`config.mk`:
```
export PLATFORM = asap7
export DESIGN_NAME = hazard_control
export DESIGN_NICKNAME = d
export VERILOG_FILES = /design/src/rtl/hazard_control_pkg.sv /design/src/rtl/hazard_control_sat_counter.sv /design/src/rtl/hazard_control.sv
export SDC_FILE = /design/constraint.sdc
export NUM_CORES = 1
export LEC_CHECK = 0
export BUFFER_PORTS_ARGS = -buffer_cell BUFx2_ASAP7_75t_R
export CORE_AREA = 1 1 14.4 14.6
export CORNER = TC
export DETAILED_ROUTE_END_ITERATION = 10
export DIE_AREA = 0 0 15.4 15.6
export PLACE_DENSITY = 0.57
export SYNTH_ARGS = -nofsm -noshare
export SYNTH_HDL_FRONTEND = slang
export SYNTH_HIERARCHICAL = 1
export SYNTH_MINIMUM_KEEP_SIZE = 0
export SYNTH_SLANG_ARGS = --single-unit
```
`constraint.sdc`:
```
# times in ps, capacitances in fF
create_clock -name clk -period 430 [get_ports clk]
set_clock_uncertainty 15 [all_clocks]
set_input_delay 64.5 -clock clk [delete_from_list [all_inputs] [get_ports clk]]
set_output_delay 64.5 -clock clk [all_outputs]
set_load 3 [all_outputs]
```
`src/rtl/hazard_control_pkg.sv`:
```
// Shared definitions for the pipeline hazard controller: FSM encodings and default widths.
package hazard_control_pkg;
  typedef enum logic {
    HZ_RUN      = 1'b0,
    HZ_MDU_WAIT = 1'b1
  } hz_state_t;

  localparam int HZ_CNT_W   = 32;
  localparam int WORD_WIDTH = 32;
endpackage

```
`src/rtl/hazard_control_sat_counter.sv`:
```
// Saturating up-counter: increments once per cycle with inc high, holds at all-ones.
module sat_counter #(
  parameter int W = 32
) (
  input  logic         clk,
  input  logic         rst,
  input  logic         inc,
  output logic [W-1:0] count
);
  always_ff @(posedge clk or posedge rst) begin
    if (rst) begin
      count <= '0;
    end else if (inc && (count != {W{1'b1}})) begin
      count <= count + {{(W-1){1'b0}}, 1'b1};
    end
  end
endmodule

```
`src/rtl/hazard_control.sv`:
```
// Pipeline stall/flush controller: same-cycle stage controls from hazards, MDU wait FSM
// and saturating stall/flush event counters.
module hazard_control
  import hazard_control_pkg::*;
#(
  parameter int CNT_W = HZ_CNT_W
) (
  input  logic             clk,
  input  logic             rst,
  input  logic             mem_ex_hazard,
  input  logic             branch_mispredict,
  input  logic             mdu_start,
  input  logic             mdu_done,
  input  logic             dmem_req,
  input  logic             dmem_ready,
  output logic             pc_stall,
  output logic             ifid_stall,
  output logic             ifid_flush,
  output logic             idex_stall,
  output logic             idex_flush,
  output logic             exmem_stall,
  output logic             exmem_flush,
  output logic             memwb_flush,
  output logic             pc_redirect,
  output logic             mdu_busy,
  output logic [CNT_W-1:0] stall_cycles,
  output logic [CNT_W-1:0] flush_events
);
  hz_state_t state, state_nxt;
  logic      done_pending, done_pending_nxt;
  logic      freeze, mdu_hold;

  assign freeze   = dmem_req && !dmem_ready;
  assign mdu_hold = ((state == HZ_RUN) && mdu_start && !mdu_done) ||
                    ((state == HZ_MDU_WAIT) && !(mdu_done || done_pending));
  assign mdu_busy = (state == HZ_MDU_WAIT);

  always_ff @(posedge clk or posedge rst) begin
    if (rst) begin
      state        <= HZ_RUN;
      done_pending <= 1'b0;
    end else begin
      state        <= state_nxt;
      done_pending <= done_pending_nxt;
    end
  end

  // The FSM keeps advancing under freeze; a done seen while frozen is parked in done_pending.
  always_comb begin
    state_nxt        = state;
    done_pending_nxt = done_pending;
    case (state)
      HZ_RUN: begin
        done_pending_nxt = 1'b0;
        if (mdu_start && !mdu_done) state_nxt = HZ_MDU_WAIT;
      end
      HZ_MDU_WAIT: begin
        if ((mdu_done || done_pending) && !freeze) begin
          state_nxt        = HZ_RUN;
          done_pending_nxt = 1'b0;
        end else if (mdu_done && freeze) begin
          done_pending_nxt = 1'b1;
        end
      end
      default: begin
        state_nxt        = HZ_RUN;
        done_pending_nxt = 1'b0;
      end
    endcase
  end

  always_comb begin
    pc_stall    = 1'b0;
    ifid_stall  = 1'b0;
    ifid_flush  = 1'b0;
    idex_stall  = 1'b0;
    idex_flush  = 1'b0;
    exmem_stall = 1'b0;
    exmem_flush = 1'b0;
    memwb_flush = 1'b0;
    pc_redirect = 1'b0;
    if (freeze) begin
      pc_stall    = 1'b1;
      ifid_stall  = 1'b1;
      idex_stall  = 1'b1;
      exmem_stall = 1'b1;
      memwb_flush = 1'b1;
    end else if (mdu_hold || mem_ex_hazard) begin
      // Load-use also suppresses mispredict: branch operands are stale this cycle.
      pc_stall    = 1'b1;
      ifid_stall  = 1'b1;
      idex_stall  = 1'b1;
      exmem_flush = 1'b1;
    end else if (branch_mispredict) begin
      pc_redirect = 1'b1;
      ifid_flush  = 1'b1;
      idex_flush  = 1'b1;
    end
  end

  sat_counter #(.W(CNT_W)) u_stall_cnt (
    .clk   (clk),
    .rst   (rst),
    .inc   (pc_stall),
    .count (stall_cycles)
  );

  sat_counter #(.W(CNT_W)) u_flush_cnt (
    .clk   (clk),
    .rst   (rst),
    .inc   (pc_redirect),
    .count (flush_events)
  );
endmodule

```
==> impl_results.md, run 1 <==
- Final WL: 1120 um
- Starting Density: 29.4%
- DRC viols: 0
- GRT Overall Usage: 5.86%
- WL per Instance: 1.83 um
- Dpl hpwl: 875 um
- Static Leak: 49.0 nW
- PD cells: 7840 nW/um^2
- Cells taking the most area after synthesis: DFFASRHQNx1 (47%), XNOR2x2 (14%), OR4x1 (8.1%)
- Critical path's largest stage delay: 86 ps
- Drt pass-1 iters: 3
- DR top layer: M5
- Worst EP arrival: 387 ps
- Synth top cells by count: INVx1 (75), DFFASRHQNx1 (66), XNOR2x2 (46), OR4x1 (42), OR3x1 (28)
- First-pass GRT wire length: 1810 um
- RSZ-0062 raised after global routing: false
- Later-pin clock latency in the skew report: 63 ps
- Final worst-path cycle share: 83.3%
- Worst-Margin Slew: 106 ps
- Synth area leader: DFFASRHQNx1
- Remaining antenna violation count: 0
- # hold bufs at CTS: 1
- Initial DRC count: 89
- Fraction of layout cells with a size suffix above 1: 36.3%
- Status: completed
- Slew Limit Fails: 0
- Die outline area: 240 sq um
- Crit. End Element: flop
- Remaining Overflow, GRT: 0
- Most frequent CP cell: OR4x1
- CTS tree: done
- CP Cell Sequence: OR4x1, OR4x1, OA31x2, NAND2x2, OR3x1, XNOR2x1
- Synth async-reset ratio: 100%
- CP Max Fanout: 15
- Post-layout min period: 358 ps
- Synth top area share: 47.2%
- Syn avg cell area: 0.148 sq um
- Worst path required time: 458 ps
- Num CTS Buffers: 9
- M2 wire length: 431 um
- Clock root buffer: BUFx4
- Nets: 516
- Core area: 180 sq um
- # port buffers: 81
- Crit path kind: flop to flop
- N_diodes: 0
- Reg clk slew, reported paths: 22 ps
- I/O pin cnt: 82
- Die H: 15.6 um
- Synth unique cells: 26
- Synthesized instance count: 357
- Reg2reg path depth: 6
- Worst slew margin: 67.0%
- Final setup viols: 0
- Most numerous cell in the Yosys netlist: INVx1
- Worst setup margin: 71.9 ps
- Maximum clock rate: 2790 MHz
- Clock Path Buffers: 2
- Register area share after synthesis: 47.2%
- FP Rows: 50
- Die width: 15.4 um
- Routability Congestion: 0.564
- Hold Worst Slack: 4.49 ps
- Hold Vio Cnt, Final: 0
- Vias: 3675
- Multi-input logic area: 23.7 sq um
- CTS resizes: 0
- Main synth FF type: DFFASRHQNx1
- M3 WL: 563 um
- Via density: 6.00
- CP max stage cell: DFFASRHQNx1
- Synthesized area: 53.0 sq um
- Setup bufs post-CTS: 0
- WL M4: 88 um
- Max-cap violations: 0
- Register bit total from synthesis: 66
- Largest net degree at the start of global routing: 33
- Synth warnings: 34
- Area Growth Syn to Fin: 24.5%
- Vias in the first global route: 3631
- Worst hold-check path type: primary input to asynchronous set/reset pin
- H-tree levels: 3
- Setup TNS Final: 0 ps
- Critical path launch point type: flop
- Post-Place Worst Slack: 57.3 ps
- Max rail drop VDD: 0.00182 V
- Clk sinks: 66
- Reg area: 25.0 sq um
- Number of fill cells: 860
kinds of logic after synthesis:
| family | Yosys count | share of synthesized area, % |
|---|---|---|
| AND/OR/NAND/NOR | 125 | 22.9 |
| AO/OA/AOI/OAI | 26 | 5.92 |
| XOR/XNOR | 52 | 15.9 |
| other | 3 | 0.248 |
| buffers and inverters | 85 | 7.82 |
| flip-flops | 66 | 47.2 |
layout by cell type (no fill, tap or decap), drive strengths merged:
master     synthesis  final
AO221              1      1
INV               76     77
NOR3               2      2
AOI211             1      1
BUF                9    101
AND3               5      5
OAI21             11     11
OR5                6      6
AO21               5      5
TIEHI              3     66
DFFASRHQN         66     66
OR2               16     16
NOR2               8      8
OR4               42     42
AND2              10     10
OA211              1      1
OA31               2      2
OR3               28     28
AO22               1      1
NAND2              8      8
XNOR2             52     52
OA21               4      4
path summary, 6_finish.rpt:
kind / start / endpoint / slack (ps)
max in group asynchronous: rst / u_flush_cnt/count[4] / 326
min in group clk: mdu_done / done_pending / 20
max: u_stall_cnt/count[14] / u_stall_cnt/count[11] / 72
min reg2reg: u_stall_cnt/count[31] / u_stall_cnt/count[31] / 45
max reg2reg: u_stall_cnt/count[14] / u_stall_cnt/count[11] / 72
min: rst / mdu_busy / 4
worst max-delay path, delay by kind of cell, from the launching register on:
| family | cells | cell delay [ps] |
|---|---|---|
| XOR/XNOR | 1 | 23 |
| flip-flops | 1 | 86 |
| AND/OR/NAND/NOR | 4 | 174 |
| AO/OA/AOI/OAI | 1 | 37 |
registers in the layout, summed over array words and instances (netlist names):
register,cells
u_flush_cnt/count,32
u_stall_cnt/count,32
done_pending,1
mdu_busy,1
cell type report:
class                   count  area share (%)
repair buffers             86            9.60
clock buffers              15            2.57
flip-flops and latches     66            38.0
inverters                  76            5.07
tie cells                  66            4.38
well taps                 100            4.42
multi-input cells         203            35.9
clock inverters             1           0.111
through the flow:
stage	instance area [sq um]	std cells	utilization [%]	power, mW
final	65.9	613	36.6	0.517
after global routing	65.9	613	36.6	0.538
after CTS	65.9	613	36.6	0.523
after detailed placement	64.1	596	35.6	0.390
after global placement	64.1	596	35.6	0.389
after floorplan	55.7	420	-	0.339
power breakdown:
| group | switching, mW | total (mW) | internal (mW) | leakage [nW] |
|---|---|---|---|---|
| sequential | 0.0315 | 0.207 | 0.175 | 10.9 |
| clock | 0.0624 | 0.133 | 0.0703 | 2.14 |
| combinational | 0.0956 | 0.177 | 0.0814 | 36.0 |
per-layer routing:
layer | vias to the layer above | GRT usage [%]
M1 | 1384 | -
M2 | 2043 | 12.5
M3 | 202 | 11.9
M4 | 46 | 2.51
M5 | 0 | 1.63
M6 | 0 | 0
M7 | - | 0
Power figures use the tool's default switching activity.
==> run 2, diff against run 1 <==
Settings changed: PLACE_DENSITY 0.57 to 0.59.
Clock period 430 ps to 290 ps, I/O delays scaled along.
==> impl_results.md, run 2 (same netlist as run 1, synthesis figures left out) <==
- Status: finished, violations left
- Failing checks: negative setup slack
- PD cells: 11200 nW/um^2 (+43%)
- R2R Setup Slk: -48 ps (-120 ps)
- Reg2reg path depth: 9 (+3)
- Slew Limit Fails: 0 (unchanged)
- Crit path kind: flop to flop
- Worst EP arrival: 368 ps (-19 ps)
- Num CTS Buffers: 9 (unchanged)
- Logic pwr share: 44.8% (+10 points)
- Core area: 180 sq um (unchanged)
- Final setup viols: 71 (+71)
- Remaining antenna violation count: 0 (unchanged)
- Worst setup margin: -47.6 ps (-120 ps)
- First-pass GRT wire length: 1950 um (+7.7%)
- I/O pin cnt: 82 (unchanged)
- Nets: 632 (+22%)
- Critical path's largest stage delay: 69 ps (-17 ps)
- Post-layout min period: 338 ps (-20.5 ps)
- Min-Delay Startpoint: mdu_done
- Buf/Inv on CP: 1 (+1)
- GRT Overall Usage: 6.30% (+0.44 points)
- Worst hold-check path type: primary input to flop
- Via density: 5.71 (-4.7%)
- WHS Path Cells: 3
- Dpl hpwl: 972 um (+11%)
- RSZ-0062 raised after global routing: true
- Starting Density: 29.4% (unchanged)
- Die H: 15.6 um (unchanged)
- Max rail drop VDD: 0.00286 V (+57%)
- Reg power frac: 32.5% (-7.5 points)
- Maximum clock rate: 2960 MHz (+6.1%)
- Drt pass-1 iters: 2 (-1)
- FP Rows: 50 (unchanged)
- H-tree levels: 3 (unchanged)
- Largest net degree at the start of global routing: 33 (unchanged)
- Commonest cells after routing, fill and taps aside: BUFx3 (107), BUFx2 (81), INVx1 (74), DFFASRHQNx1 (66), TIEHIx1 (66)
- Worst R2R Start: mdu_busy
- Critical path launch point type: flop
- Static Leak: 72.1 nW (+47%)
- Crit. End Element: flop
- Remaining Overflow, GRT: 0 (unchanged)
- Biggest regs: u_flush_cnt/count (32), u_stall_cnt/count (32)
- Clk sinks: 66 (unchanged)
- Largest delay share family, worst path: simple AND/OR/NAND/NOR gates
- Hold path endpoint: done_pending
- Final Core Density: 43.1% (+6.5 points)
- Number of fill cells: 904 (+5.1%)
- DRC viols: 0 (unchanged)
- Worst flop-to-flop path endpoint: u_stall_cnt/count[29]
- Routability Congestion: 0.548 (-2.7%)
- Commonest non-fill, non-tap cell in the layout: BUFx3
- Switching part of the total: 35.2% (-1.5 points)
- Die outline area: 240 sq um (unchanged)
- CP Max Fanout: 3 (-12)
- Max-cap violations: 0 (unchanged)
- CTS tree: done
- # port buffers: 81 (unchanged)
- Internal: 0.564 mW (+72%)
- WL per Instance: 1.68 um (-8.0%)
- Reg clk slew, reported paths: 21 ps (about the same)
- Vias: 4158 (+13%)
- Fraction of layout cells with a size suffix above 1: 49.5% (+13 points)
- CP max stage cell: DFFASRHQNx1
- CP Cell Sequence: AND2x2, AO21x1, AO221x2, INVx2, OR3x1, OR3x1, OR3x1, OR2x2, XNOR2x1
- Area Growth Syn to Fin: 46.6%
- Initial DRC count: 82 (-7.9%)
- Clock root buffer: BUFx4
- Most frequent CP cell: OR3x1
- N_diodes: 0 (unchanged)
- Clock share of power: 22.7% (-3.0 points)
- Worst slew margin: 68.1% (+1.1 points)
- Vias in the first global route: 4084 (+12%)
- Final WL: 1230 um (+9.3%)
- Final worst-path cycle share: 116% (+33 points)
- Post-Place Worst Slack: -52.3 ps (-110 ps)
- Clock Path Buffers: 2 (unchanged)
- Hold Vio Cnt, Final: 0 (unchanged)
- Worst-Margin Slew: 102 ps (-3.48 ps)
- Die width: 15.4 um (unchanged)
- P_sw: 0.306 mW (+62%)
- Later-pin clock latency in the skew report: 63 ps (about the same)
- Worst path required time: 320 ps (-139 ps)
run 2: cell count changes in the layout (fill, tap and decap cells not counted), sizes merged:
cell,before,now
BUF,101,214
NAND2,8,10
run 2: what timing repair did:
action                     in CTS  in global routing
setup buffers                   7                  5
setup endpoints to repair      70                 71
hold buffers                    5                  0
hold endpoints to repair        4                  0
gates cloned                    2                  0
pin swaps                      46                 19
resized for setup              30                  6
run 2: cell type report:
type | count | area (sq um) | share of cell area (%)
flip-flops and latches | 66 | 25.0 | 32.2
multi-input cells | 205 | 24.6 | 31.7
repair buffers | 200 | 17.2 | 22.1
inverters | 76 | 3.35 | 4.32
well taps | 100 | 2.92 | 3.76
tie cells | 66 | 2.89 | 3.72
clock buffers | 14 | 1.65 | 2.12
clock inverters | 1 | 0.0729 | 0.0939
run 2: power groups by stage:
stage                     logic, mW  clock network [mW]  registers (mW)
after detailed placement      0.383                   0           0.290
after global placement        0.379                   0           0.289
final                         0.390               0.197           0.283
after CTS                     0.394               0.200           0.284
after floorplan               0.203                   0           0.305
after global routing          0.409               0.209           0.286
run 2: stage by stage:
step,area [sq um],total power [mW],hold WS (ps),std cells,setup TNS [ps]
detailed placement,73.0,0.672,34.0,695,-1711
floorplan,56.0,0.509,12.5,420,-2599
global route,77.6,0.904,9.86,728,-2729
global placement,73.0,0.668,34.2,695,-1503
finish,77.6,0.870,13.8,728,-2187
CTS,77.1,0.878,12.6,724,-2165
run 2: worst max-delay path by stage:
stage	from	end	slack, ps	depth (start not counted)
2_1_floorplan	mdu_busy	u_flush_cnt/count[29]	-82	9
3_3_place_gp	mdu_busy	u_flush_cnt/count[29]	-48	9
3_5_place_dp	mdu_busy	u_flush_cnt/count[29]	-52	9
4_1_cts	mdu_busy	u_stall_cnt/count[29]	-49	9
5_1_grt	mdu_busy	u_stall_cnt/count[29]	-56	9
6_report	mdu_busy	u_stall_cnt/count[29]	-48	9
run 2: per-layer routing:
metal	wire length, um	GRT usage, %	vias to the layer above
M7	0	0	-
M6	0	0	0
M5	29	1.32	0
M4	93	2.51	46
M3	652	13.9	208
M2	449	12.8	2288
M1	-	-	1616
run 2: tightest hold or removal path, delay by kind of cell:
kind	cells	cell delay, ps
buffers and inverters	2	33
AO/OA/AOI/OAI	1	30
==> run 3, diff against run 2 <==
Settings changed: ABC_AREA set to 1, CORE_AREA 1 1 14.4 14.6 to 1 1 17.7 17.9, DIE_AREA 0 0 15.4 15.6 to 0 0 18.7 18.9, PLACE_DENSITY 0.59 to 0.57.
==> impl_results.md, run 3 <==
- Status: finished, violations left
- Failing checks: negative setup slack
- Num CTS Buffers: 9 (unchanged)
- Die H: 18.9 um (+21%)
- Post-layout min period: 341 ps (+3.24 ps)
- Max rail drop VDD: 0.00713 V (+150%)
- Placed Instances: 1061 (+53%)
- FP Rows: 62 (+24%)
- Largest net degree at the start of global routing: 33 (unchanged)
- Remaining antenna violation count: 0 (unchanged)
- Fraction of layout cells with a size suffix above 1: 45.5% (-4.1 points)
- Final instance area: 117 sq um (+50%)
- RSZ-0062 raised after global routing: true
- Clock root buffer: BUFx4
- Register area share after synthesis: 30.4% (-17 points)
- Cells taking the most area after synthesis: DFFASRHQNx1 (30%), NAND2x1 (13%), NOR2x1 (13%)
- Later-pin clock latency in the skew report: 64 ps (about the same)
- Worst EP arrival: 282 ps (-85 ps)
- Worst-Margin Slew: 104 ps (+1.79 ps)
- Crit path kind: flop to primary output
- Synth async-reset ratio: 100% (unchanged)
- Final Total Pwr: 1.49 mW (+71%)
- WL per Instance: 1.82 um (+8.1%)
- CP Max Fanout: 5 (+2)
- Reg2reg path depth: 12 (+3)
- Worst flop-to-flop path endpoint: u_stall_cnt/count[30]
- Routability Congestion: 0.568 (+3.7%)
- Clock Path Buffers: 2 (unchanged)
- H-tree levels: 3 (unchanged)
- CTS tree: done
- Synth unique cells: 24 (-7.7%)
- R2R Setup Slk: -50 ps (-3 ps)
- Syn avg cell area: 0.128 sq um (-14%)
- Max-cap violations: 0 (unchanged)
- Maximum clock rate: 2930 MHz (-0.95%)
- Dpl hpwl: 1670 um (+72%)
- Synth area leader: DFFASRHQNx1
- Hold Vio Cnt, Final: 0 (unchanged)
- Critical path's largest stage delay: 76 ps (+7 ps)
- Static Leak: 111 nW (+53%)
- Vias: 6191 (+49%)
- Synth top cells by count: NAND2x1 (120), NOR2x1 (118), INVx1 (94), DFFASRHQNx1 (66), OAI21x1 (45)
- Area Growth Syn to Fin: 41.8%
- Cell Count, Final, Fillers Out: 1103 (+52%)
- Number of fill cells: 1452 (+61%)
- Crit. End Element: primary output
- Final worst-path cycle share: 118% (+1.1 points)
- Initial DRC count: 52 (-37%)
- Drt pass-1 iters: 4 (+2)
- Final WL: 2010 um (+64%)
- Worst hold-check path type: primary input to asynchronous set/reset pin
- Synthesized area: 82.2 sq um (+55%)
- Core area: 278 sq um (+55%)
- Via density: 5.61 (-1.7%)
- I/O pin cnt: 82 (unchanged)
- Reg clk slew, reported paths: 21 ps (about the same)
- Commonest non-fill, non-tap cell in the layout: BUFx3
- Worst R2R Start: mdu_busy
- Nets: 982 (+55%)
- Most frequent CP cell: BUFx12f
- Slew Limit Fails: 0 (unchanged)
- Register bit total from synthesis: 66 (unchanged)
- First-pass GRT wire length: 3130 um (+60%)
- Die width: 18.7 um (+21%)
- Most numerous cell in the Yosys netlist: NAND2x1
- Biggest regs: u_flush_cnt/count (32), u_stall_cnt/count (32)
- Largest delay share family, worst path: flip-flops
- Synth top area share: 30.4% (-17 points)
- CP max stage cell: DFFASRHQNx1
- Die outline area: 353 sq um (+47%)
- Commonest cells after routing, fill and taps aside: BUFx3 (154), NOR2x1 (111), NAND2x1 (101), INVx1 (88), BUFx2 (80)
- DRC viols: 0 (unchanged)
- Starting Density: 29.5% (+0.11 points)
- Final setup viols: 68 (-4.2%)
- Multi-input logic area: 53.0 sq um (+120%)
- Worst setup margin: -50.8 ps (-3.24 ps)
- CP Cell Sequence: INVx4, AOI21x1, OAI21x1, OR2x6, BUFx12f, BUFx12f, BUFx6f
- N_diodes: 0 (unchanged)
- Synth warnings: 34 (unchanged)
- Remaining Overflow, GRT: 0 (unchanged)
- Post-DP Area: 109 sq um (+49%)
- PD cells: 12800 nW/um^2 (+14%)
- Main synth FF type: DFFASRHQNx1
- Worst path required time: 232 ps (-88 ps)
- # port buffers: 81 (unchanged)
- Vias in the first global route: 6009 (+47%)
- Reg area: 25.0 sq um (unchanged)
- Critical path launch point type: flop
- Worst slew margin: 67.5% (-0.56 points)
- Synthesized instance count: 642 (+80%)
- Buf/Inv on CP: 4 (+3)
- GRT Overall Usage: 7.13% (+0.83 points)
- Clk sinks: 66 (unchanged)
run 3: how the worst max path moves through the flow:
stage,start,end,depth (start not counted)
after floorplan,mdu_busy,u_flush_cnt/count[20],11
after global placement,mdu_busy,u_stall_cnt/count[12],9
after detailed placement,mdu_busy,u_stall_cnt/count[12],9
after CTS,mdu_busy,pc_stall,7
after global routing,mdu_busy,pc_stall,7
final,mdu_busy,ifid_stall,7
run 3: through the flow:
step	utilization (%)	worst slack, ps	hold slack (ps)	setup TNS [ps]
final	41.9	-50.8	14.9	-2417
after global routing	41.9	-64.9	10.5	-3239
after CTS	41.2	-54.8	11.7	-2573
after detailed placement	39.0	-30.6	34.2	-1079
after global placement	39.0	-29.2	35.0	-973
after floorplan	-	-50.0	12.5	-1510
run 3: logic make-up (layout without fill, tap and decap cells):
| family | Yosys count | in the layout | share of synthesized area [%] |
|---|---|---|---|
| and+or+nand+nor | 357 | 357 | 45.2 |
| buffers and inverters | 112 | 386 | 7.36 |
| DFF | 66 | 66 | 30.4 |
| AOI/OAI and AO/OA | 64 | 64 | 9.05 |
| xor gates and xnor gates | 40 | 40 | 7.81 |
| other | 3 | 66 | 0.160 |
run 3: where the power goes:
part | leakage [nW] | internal [mW] | switching, mW
clock network | 2.14 | 0.104 | 0.0999
logic | 97.7 | 0.430 | 0.486
registers | 10.8 | 0.304 | 0.0675
run 3: repair_timing:
item,CTS,global route
endpoints found under the setup margin,64,75
hold endpoints to repair,2,0
hold buffers,3,0
gates resized for setup,62,30
setup buffers,15,10
pin swaps,25,24
gates cloned,2,0
run 3: layout make-up:
| cell class | instances | area share (%) |
|---|---|---|
| clock inverters | 1 | 0.0625 |
| inverters | 101 | 4.14 |
| tie cells | 66 | 2.48 |
| multi-input cells | 461 | 45.5 |
| flip-flops and latches | 66 | 21.5 |
| repair inverters | 1 | 0.0876 |
| clock buffers | 15 | 1.45 |
| well taps | 124 | 3.10 |
| repair buffers | 268 | 21.7 |
run 3: layer usage:
metal | wire length (um) | vias to the layer above | GRT usage, %
M7 | 0 | - | 0
M6 | 0 | 0 | 0
M5 | 50 | 0 | 1.57
M4 | 104 | 53 | 1.84
M3 | 1080 | 216 | 15.7
M2 | 770 | 3403 | 15.3
M1 | - | 2519 | -
run 3: tightest hold or removal path, stage by stage:
cell and delay (ps):
BUFx2 15, BUFx2 19, BUFx2 19, INVx1 7
BUFx2 18
